File: src/rtl/cvp14_pkg.sv
// Shared types and constants for the system-memory port arbiter.
package cvp14_pkg;

  localparam int BURST_LEN = 16;

  typedef enum logic [2:0] {
    ST_IDLE   = 3'd0,
    ST_FETCH  = 3'd1,
    ST_FWAIT  = 3'd2,
    ST_VBURST = 3'd3,
    ST_VDRAIN = 3'd4
  } arbState_t;

  typedef enum logic {
    REQ_IF = 1'b0,
    REQ_V  = 1'b1
  } reqId_t;

endpackage

File: src/rtl/burst_beat_counter.sv
// Beat counter for vector bursts: synchronous clear, count enable, all-ones terminal flag.
module burst_beat_counter #(
  parameter int WIDTH = 4
) (
  input  logic             Clk1,
  input  logic             Reset,
  input  logic             clear,
  input  logic             enable,
  output logic [WIDTH-1:0] count,
  output logic             terminal
);

  always_ff @(posedge Clk1) begin
    if (Reset || clear) begin
      count <= '0;
    end else if (enable) begin
      count <= count + 1'b1;
    end
  end

  assign terminal = &count;

endmodule

File: src/rtl/mem_port_arbiter.sv
// Round-robin arbiter and sequencer sharing the system-memory port between
// single-word instruction fetches and fixed-length vector bursts.
module mem_port_arbiter
  import cvp14_pkg::*;
#(
  parameter int AW    = 16,
  parameter int DW    = 16,
  parameter int BURST = BURST_LEN,
  localparam int BW   = $clog2(BURST)
) (
  input  logic          Clk1,
  input  logic          Reset,
  input  logic          IfReq,
  input  logic [AW-1:0] IfAddr,
  output logic          IfGnt,
  output logic          IfValid,
  input  logic          VReq,
  input  logic          VWr,
  input  logic [AW-1:0] VBase,
  output logic          VGnt,
  output logic [BW-1:0] VBeat,
  input  logic [DW-1:0] VWData,
  output logic          VRValid,
  output logic [BW-1:0] VRBeat,
  output logic          VDone,
  output logic [DW-1:0] RData,
  output logic [AW-1:0] Addr,
  output logic          RD,
  output logic          WR,
  output logic [DW-1:0] DataOut,
  input  logic [DW-1:0] DataIn
);

  arbState_t     state;
  reqId_t        lastReq;
  logic [AW-1:0] vBaseLatched;
  logic          vWrLatched;
  logic          capPending;
  logic [BW-1:0] capBeat;

  logic [BW-1:0] beatCnt;
  logic          beatTc;
  logic [BW-1:0] nextBeat;

  burst_beat_counter #(.WIDTH(BW)) beatCounter (
    .Clk1     (Clk1),
    .Reset    (Reset),
    .clear    (state != ST_VBURST),
    .enable   (state == ST_VBURST),
    .count    (beatCnt),
    .terminal (beatTc)
  );

  assign nextBeat = beatCnt + 1'b1;
  assign VBeat    = (state == ST_VBURST) ? beatCnt : '0;
  assign DataOut  = WR ? VWData : '0;

  always_ff @(posedge Clk1) begin
    if (Reset) begin
      state        <= ST_IDLE;
      lastReq      <= REQ_V;
      vBaseLatched <= '0;
      vWrLatched   <= 1'b0;
      capPending   <= 1'b0;
      capBeat      <= '0;
      Addr         <= '0;
      RD           <= 1'b0;
      WR           <= 1'b0;
      RData        <= '0;
      IfGnt        <= 1'b0;
      IfValid      <= 1'b0;
      VGnt         <= 1'b0;
      VRValid      <= 1'b0;
      VRBeat       <= '0;
      VDone        <= 1'b0;
    end else begin
      IfGnt      <= 1'b0;
      VGnt       <= 1'b0;
      IfValid    <= 1'b0;
      VDone      <= 1'b0;
      VRValid    <= 1'b0;
      capPending <= 1'b0;

      // Load beats land on DataIn one cycle after issue; capture them here.
      if (capPending) begin
        RData   <= DataIn;
        VRValid <= 1'b1;
        VRBeat  <= capBeat;
      end

      case (state)
        ST_IDLE: begin
          if (IfReq && (!VReq || lastReq == REQ_V)) begin
            state   <= ST_FETCH;
            Addr    <= IfAddr;
            RD      <= 1'b1;
            IfGnt   <= 1'b1;
            lastReq <= REQ_IF;
          end else if (VReq) begin
            state        <= ST_VBURST;
            Addr         <= VBase;
            vBaseLatched <= VBase;
            vWrLatched   <= VWr;
            RD           <= !VWr;
            WR           <= VWr;
            VGnt         <= 1'b1;
            lastReq      <= REQ_V;
          end
        end
        ST_FETCH: begin
          RD    <= 1'b0;
          state <= ST_FWAIT;
        end
        ST_FWAIT: begin
          RData   <= DataIn;
          IfValid <= 1'b1;
          state   <= ST_IDLE;
        end
        ST_VBURST: begin
          if (!vWrLatched) begin
            capPending <= 1'b1;
            capBeat    <= beatCnt;
          end
          if (beatTc) begin
            RD <= 1'b0;
            WR <= 1'b0;
            if (vWrLatched) begin
              VDone <= 1'b1;
              state <= ST_IDLE;
            end else begin
              state <= ST_VDRAIN;
            end
          end else begin
            Addr <= vBaseLatched + AW'(nextBeat);
          end
        end
        ST_VDRAIN: begin
          VDone <= 1'b1;
          state <= ST_IDLE;
        end
        default: state <= ST_IDLE;
      endcase
    end
  end

endmodule
File: config.mk
export PLATFORM = asap7
export DESIGN_NAME = mem_port_arbiter
export DESIGN_NICKNAME = d
export VERILOG_FILES = /design/src/rtl/cvp14_pkg.sv /design/src/rtl/burst_beat_counter.sv /design/src/rtl/mem_port_arbiter.sv
export SDC_FILE = /design/constraint.sdc
export NUM_CORES = 1
export LEC_CHECK = 0
export BUFFER_PORTS_ARGS = -buffer_cell BUFx2_ASAP7_75t_R
export CAP_MARGIN = 10
export CORE_UTILIZATION = 58
export CORNER = WC
export CTS_CLUSTER_SIZE = 24
export DETAILED_ROUTE_END_ITERATION = 7
export GPL_TIMING_DRIVEN = 0
export PLACE_DENSITY = 0.95
export SETUP_SLACK_MARGIN = 40.0
export SYNTH_ARGS = -nofsm -noshare
export SYNTH_HDL_FRONTEND = slang
export SYNTH_SLANG_ARGS = --single-unit
File: constraint.sdc
# times in ps, capacitances in fF
create_clock -name Clk1 -period 1060 [get_ports Clk1]
set_clock_uncertainty 10 [all_clocks]
set_input_delay 106 -clock Clk1 [delete_from_list [all_inputs] [get_ports Clk1]]
set_output_delay 106 -clock Clk1 [all_outputs]
set_load 1 [all_outputs]
==> results_dict.tcl, run 1 <==
set metrics [dict create \
    status "finished, final reports clean" \
    rows 37 \
    io_pins 132 \
    reg2reg_depth 11 \
    ys_types 35 \
    max_freq_mhz 1580 \
    viasPerCell 6.80 \
    powerDensity_mw_per_mm2 2630 \
    synth-seq-area-share 0.362 \
    rr_endpoint "Addr[11]" \
    syn_area_um2 58.8 \
    wl_m3_um 678 \
    avgSynthCellArea_um2 0.120 \
    synth_top_flop_cell "DFFHQNx1" \
    antenna_cells 0 \
    grt_pass1_vias 4640 \
    cap_viol_max_count 0 \
    nNetsFinal 701 \
    grt_max_degree 14 \
    cts_inserted_buffers 9 \
    hpwl_mm 1.07 \
    cts_resized 0 \
    yosys_warnings 1 \
    insertion_delay_ps 100 \
    finalCritPeriodShare 0.598 \
    worstHoldPathType "in2reg" \
    track_usage 0.117 \
    dp_cells 693 \
    relSlewSlack 0.626 \
    cts_tree "built" \
    area_growth_pct 23.9 \
    place.gp.congestion 0.561 \
    die_y_um 12.1 \
    async_flop_share 0 \
    avgRoutedWirePerCell_um 1.96 \
    clockBufferDepth 2 \
    dieArea_um2 146 \
    root_buffer "BUFx2" \
    synth_seq_cells 73 \
    h-tree-depth 3 \
    min_period_ps 634 \
    antenna_left 0 \
    cts_hold_buffers 0 \
    synth.net_count 561 \
    core_um2 100 \
    gr-total-overflow 0 \
    clkTransAtPathRegs_ps 61 \
    hold-path-endpoint "VDone" \
    timing.rr.start "beatCounter.count[1]" \
    grt_pass1_wl_mm 2.22 \
    drt-initial-drc-count 91 \
    crit_required_ps 1147 \
    die-width_um 12.1 \
    cts_sinks 73 \
    fillers 482 \
    wl_m2_um 459 \
    power_leakage_uw 0.991 \
    portBuffers 129 \
    crit_path_end_kind "register" \
    tightest_slew_ps 120 \
    hold_start "Reset" \
    cp_max_fo 4 \
    netlist.area_leader.share 0.362 \
    final-max-slew-violation-count 0 \
    vias 4823 \
    synth_most_common_cell "BUFx2" \
    ff2ff_setup_slack_ps 426 \
    start_util 0.586 \
    post-cts-setup-buffers 0 \
    synth_common_cells "BUFx2 (74), DFFHQNx1 (73), INVx1 (62)" \
    synth_cells 490 \
    dr_wl_m4_um 182 \
    setup_tns_ps 0 \
    rsz0062_at_grt "no" \
    drive_gt1_frac 0.551 \
    hold_viol 0 \
    drtPass1Iterations 3 \
    drc 0 \
    worstSetupPathType "reg2reg" \
    critical_path_arrival_ps 721 \
    holdPathStages 2 \
    ir_drop_uv 1260 \
    ys_top_cells_by_area "DFFHQNx1 (36%), OA211x2 (11%), BUFx2 (9.2%)" \
    cp-start-kind "register" \
    yosys.area.top_type "DFFHQNx1" \
    fin_cells 709 \
    setup_viol 0 \
    wirelength_mm 1.39 \
]
==> flip-flops by register name, indices dropped and copies added (netlist names), 3 cells and up <==
signal	flops
beatCounter.count	4
state	3
VRBeat	4
vBaseLatched	16
capBeat	4
Addr	16
RData	16
==> how the worst max path moves through the flow <==
stage	startpoint	endpoint	slack, ps
floorplan	beatCounter.count[1]	Addr[11]	481
global placement	beatCounter.count[1]	Addr[11]	458
detailed placement	beatCounter.count[1]	Addr[11]	449
CTS	beatCounter.count[1]	Addr[11]	429
global route	beatCounter.count[1]	Addr[11]	414
finish	beatCounter.count[1]	Addr[11]	426
==> per-layer routing <==
metal  vias up  part of all wire  GRT usage
M1        1852                 -          -
M2        2443              0.33      0.248
M3         441              0.49      0.245
M4          85              0.13     0.0372
M5           2             0.049     0.0377
M6           0           0.00072          0
M7           -                 0          0
==> worst max-delay path, stage by stage, from the launching register on <==
cell      delay (ps)
DFFHQNx1         122
OA21x2            58
OR2x4             49
BUFx2             37
FAx1              65
INVx1             35
AO21x1            44
AO21x1            48
NOR3x1            27
XNOR2x2           58
OA211x2           48
BUFx2             30
==> area by class of cell <==
cell class,count,area [µm²],area share
plain buffers,78,5.98,0.0820
clock buffers,14,2.29,0.0314
clock inverters,2,0.190,0.00260
inverters,63,2.77,0.0380
multi-input cells,276,28.8,0.395
flip-flops and latches,73,21.3,0.292
well taps,74,2.16,0.0296
repair buffers,129,9.40,0.129
==> cell families after synthesis <==
| family | count (synthesis) | synth area share |
|---|---|---|
| adder cells (fa/ha/maj) | 3 | 0.00917 |
| XOR/XNOR | 11 | 0.0305 |
| AO/OA/AOI/OAI | 125 | 0.238 |
| buffers and inverters | 141 | 0.149 |
| flip-flops | 73 | 0.362 |
| AND/OR/NAND/NOR | 137 | 0.211 |
==> through the flow <==
stage                     hold slack (ps)  utilization  setup WS, ps  power, µW  cell area [µm²]
final                                28.8        0.726           426        191             72.9
after global routing                 19.4        0.726           414        196             72.9
after CTS                            26.5        0.726           429        191             72.9
after detailed placement             76.0        0.702           449        135             70.4
after global placement               75.6        0.702           458        133             70.4
after floorplan                      72.5            -           481        120             58.8
==> cell usage in the layout (no fill, tap or decap), drive strengths merged, types with 6 or more instances in the layout <==
cell type / netlist / routed
NAND2: 49 / 49
AND2: 26 / 26
INV: 63 / 65
AND3: 29 / 29
BUF: 78 / 221
XOR2: 6 / 6
OR3: 14 / 14
AO21: 27 / 27
OA211: 54 / 54
OA21: 21 / 21
OR2: 8 / 8
OAI21: 7 / 7
DFFHQN: 73 / 73
==> power by group <==
part | internal, µW | total, µW | switching [µW]
combinational | 29.1 | 52.9 | 23.0
clock | 34.2 | 58.7 | 24.4
sequential | 74.6 | 79.7 | 4.95
total | 138 | 191 | 52.4
No activity file was read; power rests on OpenSTA's default activity.
==> run 2, diff against run 1 <==
--- a/config.mk
+++ b/config.mk
@@ -7,12 +7,12 @@
 export LEC_CHECK = 0
 export BUFFER_PORTS_ARGS = -buffer_cell BUFx2_ASAP7_75t_R
 export CAP_MARGIN = 10
-export CORE_UTILIZATION = 58
+export CORE_UTILIZATION = 53
 export CORNER = WC
 export CTS_CLUSTER_SIZE = 24
 export DETAILED_ROUTE_END_ITERATION = 7
 export GPL_TIMING_DRIVEN = 0
-export PLACE_DENSITY = 0.95
+export PLACE_DENSITY = 0.89
 export SETUP_SLACK_MARGIN = 40.0
 export SYNTH_ARGS = -nofsm -noshare
 export SYNTH_HDL_FRONTEND = slang
==> constraint.sdc (replaced) <==
# times in ps, capacitances in fF
create_clock -name Clk1 -period 630 [get_ports Clk1]
set_clock_uncertainty 10 [all_clocks]
set_input_delay 63 -clock Clk1 [delete_from_list [all_inputs] [get_ports Clk1]]
set_output_delay 63 -clock Clk1 [all_outputs]
set_load 1 [all_outputs]
==> run 2 against run 1 <==
  * Via count decreased by 2.0%
  * Wire length shrank 2.7%
  * Sequential cell count stayed put
  * Global-route usage is 1.2 points lower
  * Clock-buffer cell count down 1
  * Largest power group unchanged
==> results_dict.tcl, run 2 (synthesized netlist as in run 1, its figures left out) <==
set metrics [dict create \
    area_growth_pct 23.0 \
    wirelength_mm 1.35 \
    final-max-slew-violation-count 0 \
    rsz0062_at_grt "yes" \
    power.total_uw 279 \
    avgRoutedWirePerCell_um 1.88 \
    io_pins 132 \
    crit_required_ps 719 \
    track_usage 0.105 \
    crit_path_end_kind "register" \
    cts_sinks 73 \
    vias 4728 \
    drc 0 \
    nNetsFinal 709 \
    crit_top_cell "BUFx6f" \
    worstSetupPathType "reg2reg" \
    core_um2 107 \
    setup_viol 0 \
    gr-total-overflow 0 \
    powerDensity_mw_per_mm2 3860 \
    reg_top3 "Addr x16, RData x16, vBaseLatched x16" \
    cp_cell_sequence "XOR2x2 -> FAx1 -> AND2x2 -> OA31x2 -> MAJx2 -> BUFx6f -> OAI21x1 -> AO32x1 -> OA211x2 -> BUFx6f" \
    grt_max_degree 12 \
    die-width_um 12.5 \
    layout_commonest_cell "BUFx2" \
    relSlewSlack 0.612 \
    antenna_left 0 \
    cp_slowest_cell "DFFHQNx1" \
    setup_tns_ps 0 \
    drt-initial-drc-count 95 \
    clkTransAtPathRegs_ps 55 \
    tightest_slew_ps 124 \
    place.gp.congestion 0.569 \
    drtPass1Iterations 4 \
    cp-start-kind "register" \
    hpwl_mm 1.06 \
    hold_viol 0 \
    min_period_ps 598 \
    cap_viol_max_count 0 \
    die_y_um 12.5 \
    final_cell_mix "BUFx2 (219), DFFHQNx1 (73), INVx1 (62)" \
    finalCritPeriodShare 0.949 \
    crit_path_start "beatCounter.count[1]" \
    antenna_cells 0 \
    cts_tree "built" \
    hold_start "VWr" \
    grt_pass1_vias 4498 \
    timing.rr.start "beatCounter.count[1]" \
    dieArea_um2 157 \
    h-tree-depth 3 \
    drive_gt1_frac 0.558 \
    worstHoldPathType "in2reg" \
    max_freq_mhz 1670 \
    status "finished, final reports clean" \
    start_util 0.547 \
    grt_pass1_wl_mm 2.09 \
    pre_cts_slack_ps 17.0 \
    critical_path_arrival_ps 687 \
    root_buffer "BUFx2" \
    slowest_delay_ps 119 \
    portBuffers 129 \
    insertion_delay_ps 98 \
    cp_max_fo 10 \
    viasPerCell 6.58 \
    ir_drop_uv 1920 \
    layout_setup_ws_ps 32.0 \
    rows 38 \
    cts_inserted_buffers 9 \
    clockBufferDepth 2 \
    power_leakage_uw 0.979 \
]
==> run 2: worst max-delay path, delay by kind of cell (launching register included) <==
kind / cells / cell delay [ps]
AO/OA/AOI/OAI: 4 / 164
flip-flops: 1 / 119
adder cells (fa/ha/maj): 2 / 115
buffers and inverters: 2 / 69
XOR/XNOR: 1 / 64
AND/OR/NAND/NOR: 1 / 55
==> run 2: power by group <==
| group | switching [µW] | total, µW | leakage (µW) | internal, µW |
|---|---|---|---|---|
| Sequential | 8.36 | 134 | 0.197 | 125 |
| Combinational | 38.0 | 87.9 | 0.764 | 49.1 |
| Clock | 36.8 | 57.0 | 0.0172 | 20.2 |
==> run 2: worst paths after layout <==
check	depth (start not counted)	slack [ps]	to
setup reg to reg	10	32	Addr[5]
hold reg to reg	1	80	Addr[6]
hold / removal	3	11	WR
setup / recovery	10	32	Addr[5]
==> run 2: final cells by class <==
class,instances,area (µm²)
plain buffers,78,5.99
fillers,549,35.1
clock inverters,2,0.146
well taps,76,2.22
multi-input cells,276,28.9
clock buffers,13,1.08
inverters,63,2.77
flip-flops and latches,73,21.3
repair buffers,137,10.0
==> run 2: per-layer routing <==
metal  wire length (µm)  track usage  up-vias
M7                    0            0        -
M6                    0            0        0
M3                  644        0.213      354
M1                    -            -     1867
M5                   75       0.0398        0
M4                  186       0.0323       81
M2                  445        0.229     2426
==> run 2: timing repair <==
item,CTS,global route
gates resized for setup,1,1
setup buffers,2,5
endpoints found under the hold margin,7,0
endpoints found under the setup margin,4,5
pin swaps,5,7
hold buffers,1,0
==> run 2: stage by stage <==
| step | hold slack [ps] | instances | instance area, µm² | utilization |
|---|---|---|---|---|
| 6_report | 11.1 | 718 | 72.3 | 0.673 |
| 5_1_grt | 6.67 | 718 | 72.3 | 0.673 |
| 4_1_cts | 8.77 | 713 | 71.9 | 0.669 |
| 3_5_place_dp | 80.8 | 695 | 70.5 | 0.655 |
| 3_3_place_gp | 80.0 | 695 | 70.5 | 0.655 |
| 2_1_floorplan | 72.5 | 490 | 58.8 | - |
==> run 3, diff against run 2 <==
--- a/config.mk
+++ b/config.mk
@@ -7,12 +7,12 @@
 export LEC_CHECK = 0
 export BUFFER_PORTS_ARGS = -buffer_cell BUFx2_ASAP7_75t_R
 export CAP_MARGIN = 10
-export CORE_UTILIZATION = 53
+export CORE_UTILIZATION = 58
 export CORNER = WC
 export CTS_CLUSTER_SIZE = 24
 export DETAILED_ROUTE_END_ITERATION = 7
 export GPL_TIMING_DRIVEN = 0
-export PLACE_DENSITY = 0.89
+export PLACE_DENSITY = 0.95
 export SETUP_SLACK_MARGIN = 40.0
 export SYNTH_ARGS = -nofsm -noshare
 export SYNTH_HDL_FRONTEND = slang
==> constraint.sdc (replaced) <==
# times in ps, capacitances in fF
create_clock -name Clk1 -period 750 [get_ports Clk1]
set_clock_uncertainty 10 [all_clocks]
set_input_delay 75 -clock Clk1 [delete_from_list [all_inputs] [get_ports Clk1]]
set_output_delay 75 -clock Clk1 [all_outputs]
set_load 1 [all_outputs]
==> run 3 against run 2 <==
  * Register-to-register slack better by 86 ps
  * Clock-buffer cell count is 1 higher
  * Total power shrank 3.1%
  * Die area decreased by 7.3%
  * Cell count fell by 1.1%
  * Cell area up 0.83%
  * Critical path depth rose by 1
==> results_dict.tcl, run 3 (synthesized netlist as in run 1, its figures left out) <==
set metrics [dict create \
    status "finished, final reports clean" \
    cp-start-kind "register" \
    antenna_left 0 \
    cap_viol_max_count 0 \
    hpwl_mm 1.07 \
    final_cell_mix "BUFx2 (213), DFFHQNx1 (73), INVx1 (62)" \
    area_growth_pct 24.0 \
    fillers 481 \
    h-tree-depth 3 \
    wirelength_mm 1.39 \
    cp_max_fo 4 \
    cts_tree "built" \
    viasPerCell 6.66 \
    root_buffer "BUFx2" \
    power_leakage_uw 0.992 \
    post-cts-setup-buffers 0 \
    place.gp.congestion 0.561 \
    avgRoutedWirePerCell_um 1.95 \
    reg_top3 "Addr x16, RData x16, vBaseLatched x16" \
    clockBufferDepth 2 \
    min_period_ps 632 \
    antenna_cells 0 \
    ir_drop_uv 1780 \
    cts_sinks 73 \
    critical_path_arrival_ps 720 \
    track_usage 0.117 \
    relSlewSlack 0.631 \
    powerDensity_mw_per_mm2 3700 \
    vias 4726 \
    drt-initial-drc-count 160 \
    rsz0062_at_grt "no" \
    grt_pass1_wl_mm 2.23 \
    dieArea_um2 146 \
    rows 37 \
    worstHoldPathType "in2reg" \
    drive_gt1_frac 0.552 \
    setup_tns_ps 0 \
    grt_max_degree 14 \
    worstSetupPathType "reg2reg" \
    power.total_uw 270 \
    setup_viol 0 \
    drtPass1Iterations 3 \
    cts_inserted_buffers 9 \
    insertion_delay_ps 100 \
    gr-total-overflow 0 \
    grt_pass1_vias 4652 \
    final-max-slew-violation-count 0 \
    crit_required_ps 838 \
    portBuffers 129 \
    start_util 0.586 \
    die_y_um 12.1 \
    layout_commonest_cell "BUFx2" \
    hold_viol 0 \
    nNetsFinal 702 \
    die-width_um 12.1 \
    drc 0 \
    core_um2 100 \
    cts_resized 0 \
    crit_path_end_kind "register" \
    tightest_slew_ps 118 \
    finalCritPeriodShare 0.843 \
    max_freq_mhz 1580 \
    clkTransAtPathRegs_ps 61 \
    io_pins 132 \
]
-- run 3: metal layers --
| layer | track usage | up-vias | wire length (µm) |
|---|---|---|---|
| M7 | 0 | - | 0 |
| M2 | 0.248 | 2386 | 463 |
| M5 | 0.0377 | 2 | 69 |
| M6 | 0 | 0 | 0 |
| M4 | 0.0372 | 86 | 177 |
| M1 | - | 1854 | - |
| M3 | 0.246 | 398 | 677 |
-- run 3: per-stage QoR --
stage | utilization | cell area [µm²] | hold slack, ps | instances | setup WS (ps)
2_1_floorplan | - | 58.8 | 72.5 | 490 | 171
3_3_place_gp | 0.702 | 70.4 | 75.6 | 693 | 148
3_5_place_dp | 0.702 | 70.4 | 76.0 | 693 | 139
4_1_cts | 0.727 | 72.9 | 19.1 | 710 | 119
5_1_grt | 0.727 | 72.9 | 12.0 | 710 | 104
6_report | 0.727 | 72.9 | 20.1 | 710 | 118
-- run 3: worst max-delay path: stages, from the launching register on --
cell	delay [ps]
DFFHQNx1	122
OA21x2	58
OR2x4	49
BUFx2	37
FAx1	65
INVx1	34
AO21x1	43
AO21x1	48
NOR3x1	27
XNOR2x2	59
OA211x2	48
BUFx2	30
-- run 3: layout make-up --
type | instances | area (µm²) | area share
Sequential cell | 73 | 21.3 | 0.292
Tap cell | 74 | 2.16 | 0.0296
Inverter | 63 | 2.77 | 0.0380
Timing Repair Buffer | 130 | 9.48 | 0.130
Clock inverter | 2 | 0.190 | 0.00260
Multi-Input combinational cell | 276 | 28.8 | 0.395
Buffer | 78 | 5.98 | 0.0820
Clock buffer | 14 | 2.29 | 0.0314
-- run 3: worst paths after layout --
path                   startpoint  endpoint  slack (ps)  cells past startpoint
max          beatCounter.count[1]  Addr[11]         118                     11
min                         Reset     VDone          20                      3
min reg2reg               Addr[0]   Addr[0]          76                      1
max reg2reg  beatCounter.count[1]  Addr[11]         118                     11
-- run 3: what timing repair did --
item	CTS	global route
endpoints found under the hold margin	3	0
endpoints found under the setup margin	0	0
hold buffers	1	0
-- run 3: power breakdown --
| group | switching (µW) | internal (µW) | leakage [µW] |
|---|---|---|---|
| clock | 34.6 | 48.4 | 0.0475 |
| combinational | 32.5 | 41.2 | 0.747 |
| sequential | 7.00 | 105 | 0.197 |
| total | 74.1 | 195 | 0.992 |
